`src/rtl/subneg_bcd_display.sv`:
```
// rtl/subneg_bcd_display.sv - byte result to multiplexed 4-digit 7-segment display via double-dabble
// Ports:
//   clk, rst_n          clock, synchronous active-low reset
//   val_in, val_we      result byte and its one-cycle write strobe
//   signed_mode         interpret val_in as two's complement (sampled with val_in)
//   seg, dig_sel        segments {g,f,e,d,c,b,a} and one-hot digit enable (ones,tens,hundreds,sign)
//   busy                conversion in progress
module subneg_bcd_display #(
  parameter int REFRESH_DIV = 1024,
  parameter bit ACTIVE_LOW  = 1'b0
) (
  input  logic       clk,
  input  logic       rst_n,
  input  logic [7:0] val_in,
  input  logic       val_we,
  input  logic       signed_mode,
  output logic [6:0] seg,
  output logic [3:0] dig_sel,
  output logic       busy
);

  localparam logic [15:0] REFRESH_LAST = 16'(REFRESH_DIV - 1);

  typedef enum logic [1:0] {
    IDLE   = 2'd0,
    CONV   = 2'd1,
    COMMIT = 2'd2
  } state_t;

  state_t      state_q, state_d;
  logic [2:0]  iter_q, iter_d;
  logic [11:0] bcd_q, bcd_d;
  logic [7:0]  mag_q, mag_d;
  logic        sign_q, sign_d;
  logic        pend_valid_q, pend_valid_d;
  logic [7:0]  pend_val_q, pend_val_d;
  logic        pend_sm_q, pend_sm_d;
  logic [3:0]  disp_h_q, disp_h_d;
  logic [3:0]  disp_t_q, disp_t_d;
  logic [3:0]  disp_o_q, disp_o_d;
  logic        disp_sign_q, disp_sign_d;
  logic [15:0] refresh_q, refresh_d;
  logic [1:0]  idx_q, idx_d;

  logic        start;
  logic [7:0]  start_val;
  logic        start_sm;
  logic        start_neg;
  logic [7:0]  adj;
  logic [6:0]  seg_raw;
  logic [3:0]  dig_raw;

  function automatic logic [6:0] seg_code(input logic [3:0] d);
    case (d)
      4'd0:    return 7'h3F;
      4'd1:    return 7'h06;
      4'd2:    return 7'h5B;
      4'd3:    return 7'h4F;
      4'd4:    return 7'h66;
      4'd5:    return 7'h6D;
      4'd6:    return 7'h7D;
      4'd7:    return 7'h07;
      4'd8:    return 7'h7F;
      4'd9:    return 7'h6F;
      default: return 7'h00;
    endcase
  endfunction

  function automatic logic [3:0] dabble(input logic [3:0] n);
    return (n >= 4'd5) ? n + 4'd3 : n;
  endfunction

  // Only ones and tens need the add-3 step: with an 8-bit input the hundreds
  // nibble is at most 1 before the final shift, so it can never reach 5.
  always_comb begin
    state_d      = state_q;
    iter_d       = iter_q;
    bcd_d        = bcd_q;
    mag_d        = mag_q;
    sign_d       = sign_q;
    pend_valid_d = pend_valid_q;
    pend_val_d   = pend_val_q;
    pend_sm_d    = pend_sm_q;
    disp_h_d     = disp_h_q;
    disp_t_d     = disp_t_q;
    disp_o_d     = disp_o_q;
    disp_sign_d  = disp_sign_q;
    start        = 1'b0;
    start_val    = val_in;
    start_sm     = signed_mode;
    start_neg    = 1'b0;
    adj          = {dabble(bcd_q[7:4]), dabble(bcd_q[3:0])};

    case (state_q)
      IDLE: begin
        if (val_we) start = 1'b1;
      end
      CONV: begin
        if (val_we) begin
          pend_valid_d = 1'b1;
          pend_val_d   = val_in;
          pend_sm_d    = signed_mode;
        end
        bcd_d  = {bcd_q[10:8], adj, mag_q[7]};
        mag_d  = {mag_q[6:0], 1'b0};
        iter_d = iter_q + 3'd1;
        if (iter_q == 3'd7) state_d = COMMIT;
      end
      COMMIT: begin
        disp_h_d     = bcd_q[11:8];
        disp_t_d     = bcd_q[7:4];
        disp_o_d     = bcd_q[3:0];
        disp_sign_d  = sign_q;
        pend_valid_d = 1'b0;
        state_d      = IDLE;
        // A fresh strobe on the return-to-idle edge beats the buffered value.
        if (val_we) begin
          start = 1'b1;
        end else if (pend_valid_q) begin
          start     = 1'b1;
          start_val = pend_val_q;
          start_sm  = pend_sm_q;
        end
      end
      default: state_d = IDLE;
    endcase

    if (start) begin
      start_neg = start_sm & start_val[7];
      state_d   = CONV;
      iter_d    = 3'd0;
      bcd_d     = 12'd0;
      sign_d    = start_neg;
      // 0x80 negates to 0x80, which read unsigned is the correct 128.
      mag_d     = start_neg ? (~start_val + 8'd1) : start_val;
    end
  end

  always_comb begin
    refresh_d = refresh_q + 16'd1;
    idx_d     = idx_q;
    if (refresh_q == REFRESH_LAST) begin
      refresh_d = 16'd0;
      idx_d     = idx_q + 2'd1;
    end
  end

  always_comb begin
    seg_raw = 7'h00;
    dig_raw = 4'b0001;
    case (idx_q)
      2'd0: begin
        dig_raw = 4'b0001;
        seg_raw = seg_code(disp_o_q);
      end
      2'd1: begin
        dig_raw = 4'b0010;
        seg_raw = (disp_h_q == 4'd0 && disp_t_q == 4'd0) ? 7'h00 : seg_code(disp_t_q);
      end
      2'd2: begin
        dig_raw = 4'b0100;
        seg_raw = (disp_h_q == 4'd0) ? 7'h00 : seg_code(disp_h_q);
      end
      default: begin
        dig_raw = 4'b1000;
        seg_raw = disp_sign_q ? 7'h40 : 7'h00;
      end
    endcase
    seg     = ACTIVE_LOW ? ~seg_raw : seg_raw;
    dig_sel = ACTIVE_LOW ? ~dig_raw : dig_raw;
    busy    = (state_q != IDLE);
  end

  always_ff @(posedge clk) begin
    if (!rst_n) begin
      state_q      <= IDLE;
      iter_q       <= 3'd0;
      bcd_q        <= 12'd0;
      mag_q        <= 8'd0;
      sign_q       <= 1'b0;
      pend_valid_q <= 1'b0;
      pend_val_q   <= 8'd0;
      pend_sm_q    <= 1'b0;
      disp_h_q     <= 4'd0;
      disp_t_q     <= 4'd0;
      disp_o_q     <= 4'd0;
      disp_sign_q  <= 1'b0;
      refresh_q    <= 16'd0;
      idx_q        <= 2'd0;
    end else begin
      state_q      <= state_d;
      iter_q       <= iter_d;
      bcd_q        <= bcd_d;
      mag_q        <= mag_d;
      sign_q       <= sign_d;
      pend_valid_q <= pend_valid_d;
      pend_val_q   <= pend_val_d;
      pend_sm_q    <= pend_sm_d;
      disp_h_q     <= disp_h_d;
      disp_t_q     <= disp_t_d;
      disp_o_q     <= disp_o_d;
      disp_sign_q  <= disp_sign_d;
      refresh_q    <= refresh_d;
      idx_q        <= idx_d;
    end
  end

endmodule

```
`config.mk`:
```
export PLATFORM = asap7
export DESIGN_NAME = subneg_bcd_display
export DESIGN_NICKNAME = d
export VERILOG_FILES = /design/src/rtl/subneg_bcd_display.sv
export SDC_FILE = /design/constraint.sdc
export NUM_CORES = 1
export LEC_CHECK = 0
export BUFFER_PORTS_ARGS = -buffer_cell BUFx2_ASAP7_75t_R
export CAP_MARGIN = 20
export CELL_PAD_IN_SITES_DETAIL_PLACEMENT = 1
export CELL_PAD_IN_SITES_GLOBAL_PLACEMENT = 2
export CORE_MARGIN = 2
export CORE_UTILIZATION = 44
export CORNER = WC
export CTS_BUF_LIST = BUFx8_ASAP7_75t_R BUFx16f_ASAP7_75t_R
export CTS_CLUSTER_DIAMETER = 10
export DETAILED_ROUTE_END_ITERATION = 10
export PLACE_DENSITY_LB_ADDON = 0.1
export SETUP_SLACK_MARGIN = 40.0
export SLEW_MARGIN = 15
export SYNTH_ARGS = -nofsm -noshare
export SYNTH_HDL_FRONTEND = slang
export SYNTH_SLANG_ARGS = --single-unit
```
`constraint.sdc`:
```
# times in ps, capacitances in fF
create_clock -name clk -period 770 [get_ports clk]
set_input_delay 154 -clock clk [delete_from_list [all_inputs] [get_ports clk]]
set_output_delay 154 -clock clk [all_outputs]
set_load 2 [all_outputs]
```
==> impl_results.md, run 1 <==
- Placed instance area: roughly 66 µm²
- H-tree depth: 3
- Final instance area: 68.5 µm²
- Final number of max-transition violations: 0
- Synth unique cells: 35
- Setup TNS: 0 ps
- Yosys Warn Count: 1
- Pre-antenna DRT Iters: 3
- Dpl hpwl: approximately 870 µm
- Die Y: 16.2 µm
- Most common cell after layout, fill and taps aside: DFFHQNx1
- Number of global-route vias before repair: 3,858
- Share of flip-flops with an asynchronous set or reset: 0
- Global-route wire length before repair: 1890 µm
- Syn-to-layout area delta: 4.31%
- Die Wd: ~16 µm
- Core area: between 100 and 150 µm²
- Worst EP arrival: about 450 ps
- Syn Inst Count: 512
- Hold depth: 1
- Worst vdd ir: 0.991 mV
- Hold Buf Count CTS: 0
- Worst-path clk slew: between 20 and 30 ps
- Final setup skew: 4.80 ps
- Max-Cap Viols: 0
- Overall power: 211 µW
- Clock Latency Late Sink: 79 ps
- Worst-margin pin slew: 201 ps
- Final Hold Fails: 0
- # DRC: 0
- Diode count: 0
- Final setup viols: 0
- Highest Clock Rate: 1650 MHz
- Top-Level Pins: 24
- Leakage: 854 nW
- Status: complete, no violations
- Kind of critical path: reg -> out
- Worst Reg-to-Reg Cells: 7
- Worst endpoint required time: 616 ps
- Root Driver: BUFx8
- Top_reg_cell synth: DFFHQNx1
- M4 Wirelength: 40 µm
- Ratio of cells with drive above 1 in the final layout: 0.333
- DR vias/cell: ~7
- CTS tree: done
- Seq/Total Area, Yosys: 0.391
- Fin crit share: 0.789
- Total track usage: 0.0547
- CTS Buffer Depth: 2
- Largest net degree at the start of global routing: 31
- # clock sinks: a little under 90
- WL final: 1170 µm
- Unrepaired setup endpoints after global routing: no
- # rows: 44
- Initial drt markers: 140
- Die area: about 260 µm²
- CP startpoint kind: flop
- Starting density of the core: 0.455
- Multi-input gate area: 33.6 µm²
- Final net count: 506
- Number of fill cells: 954
- M3 routed wirelength: 575 µm
- RePlAce Congestion: around 0.52
- CP endpoint kind: output port
- Buffers on Ports: 23
- Syn_nets: 524
- Synthesized flop and latch total: 88
- Worst Path Max Fanout: 7
- Pwr dens: around 3000 nW/µm²
- Worst slew margin: 0.372
- Final min period: 607 ps
- GRT overflow: 0
- CTS Buf Count: 9
- M2 WL: 526 µm
- Worst min-delay path category: reg -> reg
- Syn Area/Cell: about 0.13 µm²
- Mapped Area: 65.7 µm²
- Register area: 25.7 µm²
- Most frequent cells in the layout: DFFHQNx1, NAND2x1, AO21x1
- Vias: just over 4,000
- DRT antenna net count: 0
- Routed WL per cell: between 1.5 and 2 µm
- Post-cts sizing count: 0
- Post CTS Setup Buffer Count: 0
## path summary, 6_finish.rpt
path / to / startpoint / slack [ps]
worst max-delay path: seg[3] / disp_h_q[3] / 163
worst min-delay path: refresh_q[15] / refresh_q[15] / 89
worst min register to register: refresh_q[15] / refresh_q[15] / 89
worst max register to register: flop / state_q[1] / 253
## per-stage QoR
step | std cells | utilization | setup WS [ps] | hold slack (ps)
4_1_cts | 587 | 0.475 | 154 | 90.0
3_3_place_gp | 571 | 0.456 | 229 | 88.5
3_5_place_dp | 571 | 0.456 | 224 | 90.2
2_1_floorplan | 512 | - | 248 | 86.1
6_report | 587 | 0.475 | 163 | 88.9
5_1_grt | 587 | 0.475 | 141 | 93.8
## worst max-delay path, cell delays in order (launching register included)
cell and delay, ps:
DFFHQNx1 86, AND4x1 59, AND5x1 66, OR3x1 55, OA222x2 62, INVx1 13
BUFx2 33
## area by class of cell
cell class              count  share of cell area
clock buffers               9              0.0230
clock inverters             7              0.0155
inverters                  42              0.0289
multi-input cells         325               0.491
flip-flops and latches     88               0.375
well taps                  88              0.0375
repair buffers             28              0.0298
## synthesized netlist by cell type, types with 2 or more instances
library cell / n / area (µm²)
OA21x2: 24 / 2.45
AOI211x1: 4 / 0.700
OR4x1: 8 / 0.816
AO221x1: 2 / 0.292
OR2x4: 3 / 0.350
OR4x2: 2 / 0.233
AND4x1: 6 / 0.612
OAI22x1: 2 / 0.292
OA222x2: 7 / 1.22
OA211x2: 36 / 4.20
AND3x1: 16 / 1.40
OR3x1: 31 / 2.71
BUFx6f: 3 / 0.437
INVx1: 33 / 1.44
NOR2x1: 3 / 0.262
OAI21x1: 11 / 1.28
XNOR2x2: 9 / 1.44
BUFx2: 51 / 3.72
NAND2x1: 61 / 5.34
XOR2x2: 5 / 0.802
OR5x1: 3 / 0.350
INVx2: 8 / 0.467
AO22x1: 4 / 0.525
BUFx3: 3 / 0.262
AND2x2: 17 / 1.49
DFFHQNx1: 88 / 25.7
AO21x1: 52 / 4.55
AOI21x1: 6 / 0.700
OR2x2: 8 / 0.700
## layer usage
layer	vias up	track usage	share of wire
M4	20	0.0136	0.034
M6	0	0	0
M2	2305	0.124	0.45
M7	-	0	0
M5	0	0.0178	0.024
M1	1710	-	-
M3	92	0.109	0.49
## power by group
part | total, mW | leakage, nW | internal, mW | switching [mW]
Sequential | 0.114 | 242 | 0.111 | 0.00279
Combinational | 0.0208 | 572 | 0.00986 | 0.0104
Clock | 0.0765 | 40.2 | 0.0353 | 0.0411
Total | 0.211 | 854 | 0.156 | 0.0543
## cell families (layout without fill, tap and decap cells)
kind of cell,Yosys count,in the layout,share of synthesized area
simple gates,161,161,0.226
buf+inv,99,86,0.0974
xor+xnor,16,16,0.0395
compound gates,148,148,0.247
flops,88,88,0.391
Power figures use the tool's default switching activity.
==> inputs of run 2 (changes only) <==
--- a/config.mk
+++ b/config.mk
@@ -5,12 +5,13 @@
 export SDC_FILE = /design/constraint.sdc
 export NUM_CORES = 1
 export LEC_CHECK = 0
+export ABC_AREA = 1
 export BUFFER_PORTS_ARGS = -buffer_cell BUFx2_ASAP7_75t_R
 export CAP_MARGIN = 20
 export CELL_PAD_IN_SITES_DETAIL_PLACEMENT = 1
 export CELL_PAD_IN_SITES_GLOBAL_PLACEMENT = 2
 export CORE_MARGIN = 2
-export CORE_UTILIZATION = 44
+export CORE_UTILIZATION = 37
 export CORNER = WC
 export CTS_BUF_LIST = BUFx8_ASAP7_75t_R BUFx16f_ASAP7_75t_R
 export CTS_CLUSTER_DIAMETER = 10
==> constraint.sdc (replaced) <==
# times in ps, capacitances in fF
create_clock -name clk -period 510 [get_ports clk]
set_input_delay 102 -clock clk [delete_from_list [all_inputs] [get_ports clk]]
set_output_delay 102 -clock clk [all_outputs]
set_load 2 [all_outputs]
==> run 2 against run 1 <==
- first-iteration DRC count down 39%
- global-route usage down 0.54 points
- register-to-register slack worse by 190 ps
- synthesized area up 4.8%
- critical path type unchanged
==> impl_results.md, run 2 <==
- Status: complete, no violations
- Root Driver: BUFx8
- Fin crit share: 0.922
- Share of the synthesized area in the top cell type: 0.373 (-0.0179)
- Reg2reg start: state_q[0]
- Die area: 311 µm² (+18%)
- Syn_nets: 555 (+5.9%)
- Hold Buf Count CTS: 0 (unchanged)
- # rows: 49 (+11%)
- Top-count cell post-synth: DFFHQNx1
- Top-Level Pins: 24 (unchanged)
- Hold Startpoint: val_in[2]
- Yosys Warn Count: 1 (unchanged)
- Die Y: 17.6 µm (+8.8%)
- Pre-antenna DRT Iters: 4 (+1)
- Syn Inst Count: 543 (+6.1%)
- Global-route wire length before repair: 2000 µm (+5.8%)
- Endpoint of the worst hold path: pend_val_q[2]
- Routed WL per cell: 1.78 µm (-11%)
- Top post-synthesis cells by area: DFFHQNx1, NAND2x1, AO21x1
- Top_reg_cell synth: DFFHQNx1
- CP startpoint kind: flop
- Final setup viols: 0 (unchanged)
- Pwr dens: 4180 nW/µm² (+36%)
- WL final: 1190 µm (+1.8%)
- Worst hold slack: 75.4 ps (-13.5 ps)
- Reg-to-reg endpoint: mag_q[1]
- Worst EP arrival: 368 ps (-85 ps)
- H-tree depth: 3 (unchanged)
- CTS Buf Count: 9 (unchanged)
- Final setup skew: 6.04 ps (+1.24 ps)
- Max-Cap Viols: 0 (unchanged)
- Worst vdd ir: 1.34 mV (+35%)
- Syn-to-layout area delta: 8.66%
- # DRC: 0 (unchanged)
- Worst-path clk slew: 26 ps (-2 ps)
- Clock Latency Late Sink: 79 ps (about the same)
- Share of flip-flops with an asynchronous set or reset: 0 (unchanged)
- Final net count: 579 (+14%)
- Diode count: 0 (unchanged)
- Final number of max-transition violations: 0 (unchanged)
- Setup TNS: 0 ps (unchanged)
- Area leader, netlist: DFFHQNx1
- Initial drt markers: 86 (-39%)
- Buffers on Ports: 23 (unchanged)
- Synth unique cells: 34 (-2.9%)
- Syn Area/Cell: 0.127 µm² (-1.2%)
- Leakage: 952 nW (+11%)
- Number of global-route vias before repair: 4,193 (+8.7%)
- Worst Path Max Fanout: 6 (-1)
- Worst Reg-to-Reg Cells: 9 (+2)
- Starting density of the core: 0.384 (-0.0712)
- Kind of critical path: reg -> out
- Seq/Total Area, Yosys: 0.373 (-0.0179)
- Largest net degree at the start of global routing: 20 (-35%)
- RePlAce Congestion: 0.521 (-0.23%)
- Unrepaired setup endpoints after global routing: yes
- Core area: 179 µm² (+24%)
- CP endpoint kind: output port
- Most frequent cells in the layout: DFFHQNx1, INVx1, NAND2x1
- Synthesized flop and latch total: 88 (unchanged)
- Worst-margin pin slew: 129 ps (-71.7 ps)
- Worst reg2reg setup slack: 60 ps (-193 ps)
- DR vias/cell: 6.29 (-11%)
- GRT overflow: 0 (unchanged)
- Worst endpoint required time: 408 ps (-208 ps)
- Synth top cells by count: DFFHQNx1, INVx1, NAND2x1
- Worst min-delay path category: in -> reg
- Mapped Area: 68.8 µm² (+4.8%)
- Worst slew margin: 0.596 (+0.224)
- Final min period: 470 ps
- Total track usage: 0.0493 (-0.00543)
- Highest Clock Rate: approximately 2100 MHz
- Final Hold Fails: 0 (unchanged)
- Hold depth: 2 (+1)
- Vias: 4,200 (+1.8%)
- Dpl hpwl: 906 µm (+4.4%)
- Most common cell after layout, fill and taps aside: DFFHQNx1
- Ratio of cells with drive above 1 in the final layout: 0.309 (-0.0239)
- CTS Buffer Depth: 2 (unchanged)
- Die Wd: 17.6 µm (+8.8%)
- # clock sinks: 88 (unchanged)
- CTS tree: done
- DRT antenna net count: 0 (unchanged)
## run 2: per-layer routing
layer | routed length (µm) | global-route usage | vias to the layer above
M1 | - | - | 1792
M2 | 557 | 0.118 | 2292
M3 | 564 | 0.0945 | 91
M4 | 47 | 0.0147 | 25
M5 | 21 | 0.0123 | 0
M6 | 0 | 0 | 0
M7 | 0 | 0 | -
## run 2: timing repair
action | CTS | global route
gates cloned | 0 | 1
setup endpoints to repair | 30 | 35
setup buffers | 7 | 6
pin swaps | 10 | 3
gates resized for setup | 17 | 4
## run 2: cells by family after synthesis
logic type	share of synthesized area
AO/OA/AOI/OAI	0.231
XOR/XNOR	0.0445
buffers and inverters	0.103
flip-flops	0.373
AND/OR/NAND/NOR	0.249
## run 2: worst max path at each step
stage,from,to
after floorplan,state_q[0],mag_q[1]
after global placement,state_q[0],flop
after detailed placement,state_q[0],flop
after CTS,idx_q[0],seg[6]
after global routing,idx_q[0],seg[6]
final,disp_h_q[2],seg[1]
## run 2: critical path, cell delays in order (launching register included)
cell and delay (ps):
DFFHQNx1 82, AND4x2 65, AND5x2 59, INVx3 20
AO21x1 34, BUFx3 30
## run 2: stage by stage
stage	utilization	worst slack (ps)	power, mW	area (µm²)	std cells
6_report	0.417	39.6	0.313	74.8	668
5_1_grt	0.417	22.2	0.324	74.8	668
4_1_cts	0.414	31.9	0.316	74.2	661
3_5_place_dp	0.397	14.4	0.210	71.1	640
3_3_place_gp	0.397	29.1	0.210	71.1	640
2_1_floorplan	-	40.2	0.207	68.9	543
## run 2: report_power, final
group	leakage (nW)	internal, mW	switching (mW)
logic	673	0.0145	0.0192
registers	242	0.167	0.00326
clock network	36.9	0.0544	0.0542
total	952	0.235	0.0766
## run 2: cell type report
cell class	instances	area, µm²
clock buffer	10	1.75
clock inverter	4	0.277
fill	1131	105
inverter	83	3.89
multi-input combinational	336	36.4
sequential	88	25.7
tap	98	2.86
timing repair buffer	49	3.92
==> inputs of run 3 (changes only) <==
--- a/config.mk
+++ b/config.mk
@@ -13,7 +13,6 @@
 export CORE_MARGIN = 2
 export CORE_UTILIZATION = 37
 export CORNER = WC
-export CTS_BUF_LIST = BUFx8_ASAP7_75t_R BUFx16f_ASAP7_75t_R
 export CTS_CLUSTER_DIAMETER = 10
 export DETAILED_ROUTE_END_ITERATION = 10
 export PLACE_DENSITY_LB_ADDON = 0.1
==> run 3 against run 2 <==
- non-clock buffer count is 6 higher
- clock power is 17% lower
- wire length is 0.92% higher
- maximum frequency is 4.5% lower
- critical endpoint unchanged
- highest routed layer unchanged
==> impl_results.md, run 3 (synthesis gave the netlist of run 2 again) <==
- Pwr dens: 3920 nW/µm² (-6.3%)
- Ratio of cells with drive above 1 in the final layout: 0.321 (+0.0124)
- Core area: 179 µm² (unchanged)
- Part of the power in registers: 0.575 (+0.032)
- Number of global-route vias before repair: 4,236 (+1.0%)
- Worst-path clk slew: 40 ps (+14 ps)
- Fin crit share: 0.966 (+0.0434)
- Highest Clock Rate: 2030 MHz (-4.5%)
- Number of fill cells: 1,158 (+2.4%)
- Placed Instances: 640 (unchanged)
- Die Wd: 17.6 µm (unchanged)
- Syn-to-layout area delta: 8.96%
- Most common cell after layout, fill and taps aside: DFFHQNx1
- Logic pwr share: 0.119 (+0.009)
- GRT overflow: 0 (unchanged)
- Diode count: 0 (unchanged)
- Vias: 4,252 (+1.2%)
- Worst endpoint required time: 408 ps (about the same)
- Unrepaired setup endpoints after global routing: yes
- Worst Path Max Fanout: 6 (unchanged)
- DR vias/cell: 6.31 (+0.34%)
- Register area: 25.7 µm² (unchanged)
- Worst min-delay path category: in -> reg
- Initial drt markers: 76 (-12%)
- Overall power: 294 µW (-6.1%)
- Cells along the critical path: AND4x2 -> AND5x2 -> INVx3 -> AO21x1 -> BUFx3
- # DRC: 0 (unchanged)
- CP startpoint kind: flop
- CP endpoint kind: output port
- Final setup skew: 7.72 ps (+1.68 ps)
- WP buf/inv: 2 (unchanged)
- CTS tree: done
- DRT antenna net count: 0 (unchanged)
- Clk pwr share: 0.306 (-0.041)
- Global-route wire length before repair: 2010 µm (+0.40%)
- Die area: 311 µm² (unchanged)
- Dpl hpwl: 906 µm (unchanged)
- # clock sinks: 88 (unchanged)
- CTS Buffer Depth: 2 (unchanged)
- Buffers on Ports: 23 (unchanged)
- Die Y: 17.6 µm (unchanged)
- Switching Fraction: 0.257 (+0.0118)
- Clock Latency Late Sink: 96 ps (+17 ps)
- Switching power total: 75.4 µW (-1.6%)
- Total track usage: 0.0495 (+0.000201)
- Leakage: 955 nW (+0.40%)
- Final Hold Fails: 0 (unchanged)
- Worst vdd ir: 1.13 mV (-16%)
- Crit path max-delay family: simple AND/OR/NAND/NOR gates
- Final net count: 585 (+1.0%)
- CTS Buf Count: 9 (unchanged)
- Setup TNS: 0 ps (unchanged)
- WL final: 1200 µm (+0.92%)
- Status: complete, no violations
- Worst EP arrival: 391 ps (+22 ps)
- Top-Level Pins: 24 (unchanged)
- CP max stage cell: DFFHQNx1
- Worst slew margin: 0.599 (+0.00267)
- Cell Int Power: 218 µW (-7.6%)
- Kind of critical path: reg -> out
- Root Driver: BUFx4
- Pre-antenna DRT Iters: 3 (-1)
- Final number of max-transition violations: 0 (unchanged)
- RePlAce Congestion: 0.521 (unchanged)
- Worst-margin pin slew: 128 ps (-0.854 ps)
- Starting density of the core: 0.384 (unchanged)
- Final min period: 493 ps (+22.2 ps)
- Multi-input gate area: 36.6 µm² (+0.40%)
- Worst hold slack: 54.2 ps (-21.2 ps)
- Final setup viols: 0 (unchanged)
- Most frequent cells in the layout: DFFHQNx1, INVx1, NAND2x1
- H-tree depth: 3 (unchanged)
- Max-Cap Viols: 0 (unchanged)
- Routed WL per cell: 1.78 µm (about the same)
- Biggest cell delay along the critical path: 87 ps (+5 ps)
- Post-route insts no fill: 674 (+0.90%)
- # rows: 49 (unchanged)
- Largest net degree at the start of global routing: 20 (unchanged)
## run 3: final cells by class
cell class / count / share of cell area
Multi-Input combinational cell: 336 / 0.488
Sequential cell: 88 / 0.342
Timing Repair Buffer: 55 / 0.0603
Inverter: 83 / 0.0519
Tap cell: 98 / 0.0381
Clock buffer: 12 / 0.0175
Clock inverter: 2 / 0.00233
## run 3: power by group through the flow
| stage | clock network (mW) | registers [mW] | logic [mW] |
|---|---|---|---|
| after floorplan | 0 | 0.175 | 0.0313 |
| after global placement | 0 | 0.176 | 0.0338 |
| after detailed placement | 0 | 0.176 | 0.0339 |
| after CTS | 0.0924 | 0.169 | 0.0344 |
| after global routing | 0.0984 | 0.169 | 0.0371 |
| final | 0.0900 | 0.169 | 0.0349 |
## run 3: repair_timing
action / CTS / global route
setup endpoints to repair: 32 / 30
setup buffers: 13 / 6
cloned: 0 / 1
pin swaps: 11 / 8
hold endpoints to repair: 0 / 0
hold buffers: 0 / 0
resized for setup: 18 / 7
## run 3: per-stage QoR
step	setup WS [ps]	utilization	area, µm²
floorplan	40.2	-	68.9
global route	-2.84	0.418	75.0
global placement	29.1	0.397	71.1
finish	17.4	0.418	75.0
CTS	11.8	0.414	74.2
detailed placement	14.4	0.397	71.1
## run 3: path summary, 6_finish.rpt
path         cells past startpoint       endpoint        start  slack [ps]
min                              2  pend_val_q[2]    val_in[2]          54
min reg2reg                      1    disp_h_q[0]     bcd_q[8]          84
max reg2reg                      9       mag_q[1]   state_q[0]          60
max                              5         seg[1]  disp_h_q[1]          17
## run 3: routing by layer
| layer | vias to the layer above | wire length (µm) | global-route usage |
|---|---|---|---|
| M6 | 0 | 0 | 0 |
| M4 | 23 | 45 | 0.0145 |
| M2 | 2331 | 564 | 0.118 |
| M3 | 95 | 573 | 0.0953 |
| M7 | - | 0 | 0 |
| M5 | 0 | 20 | 0.0123 |
| M1 | 1803 | - | - |
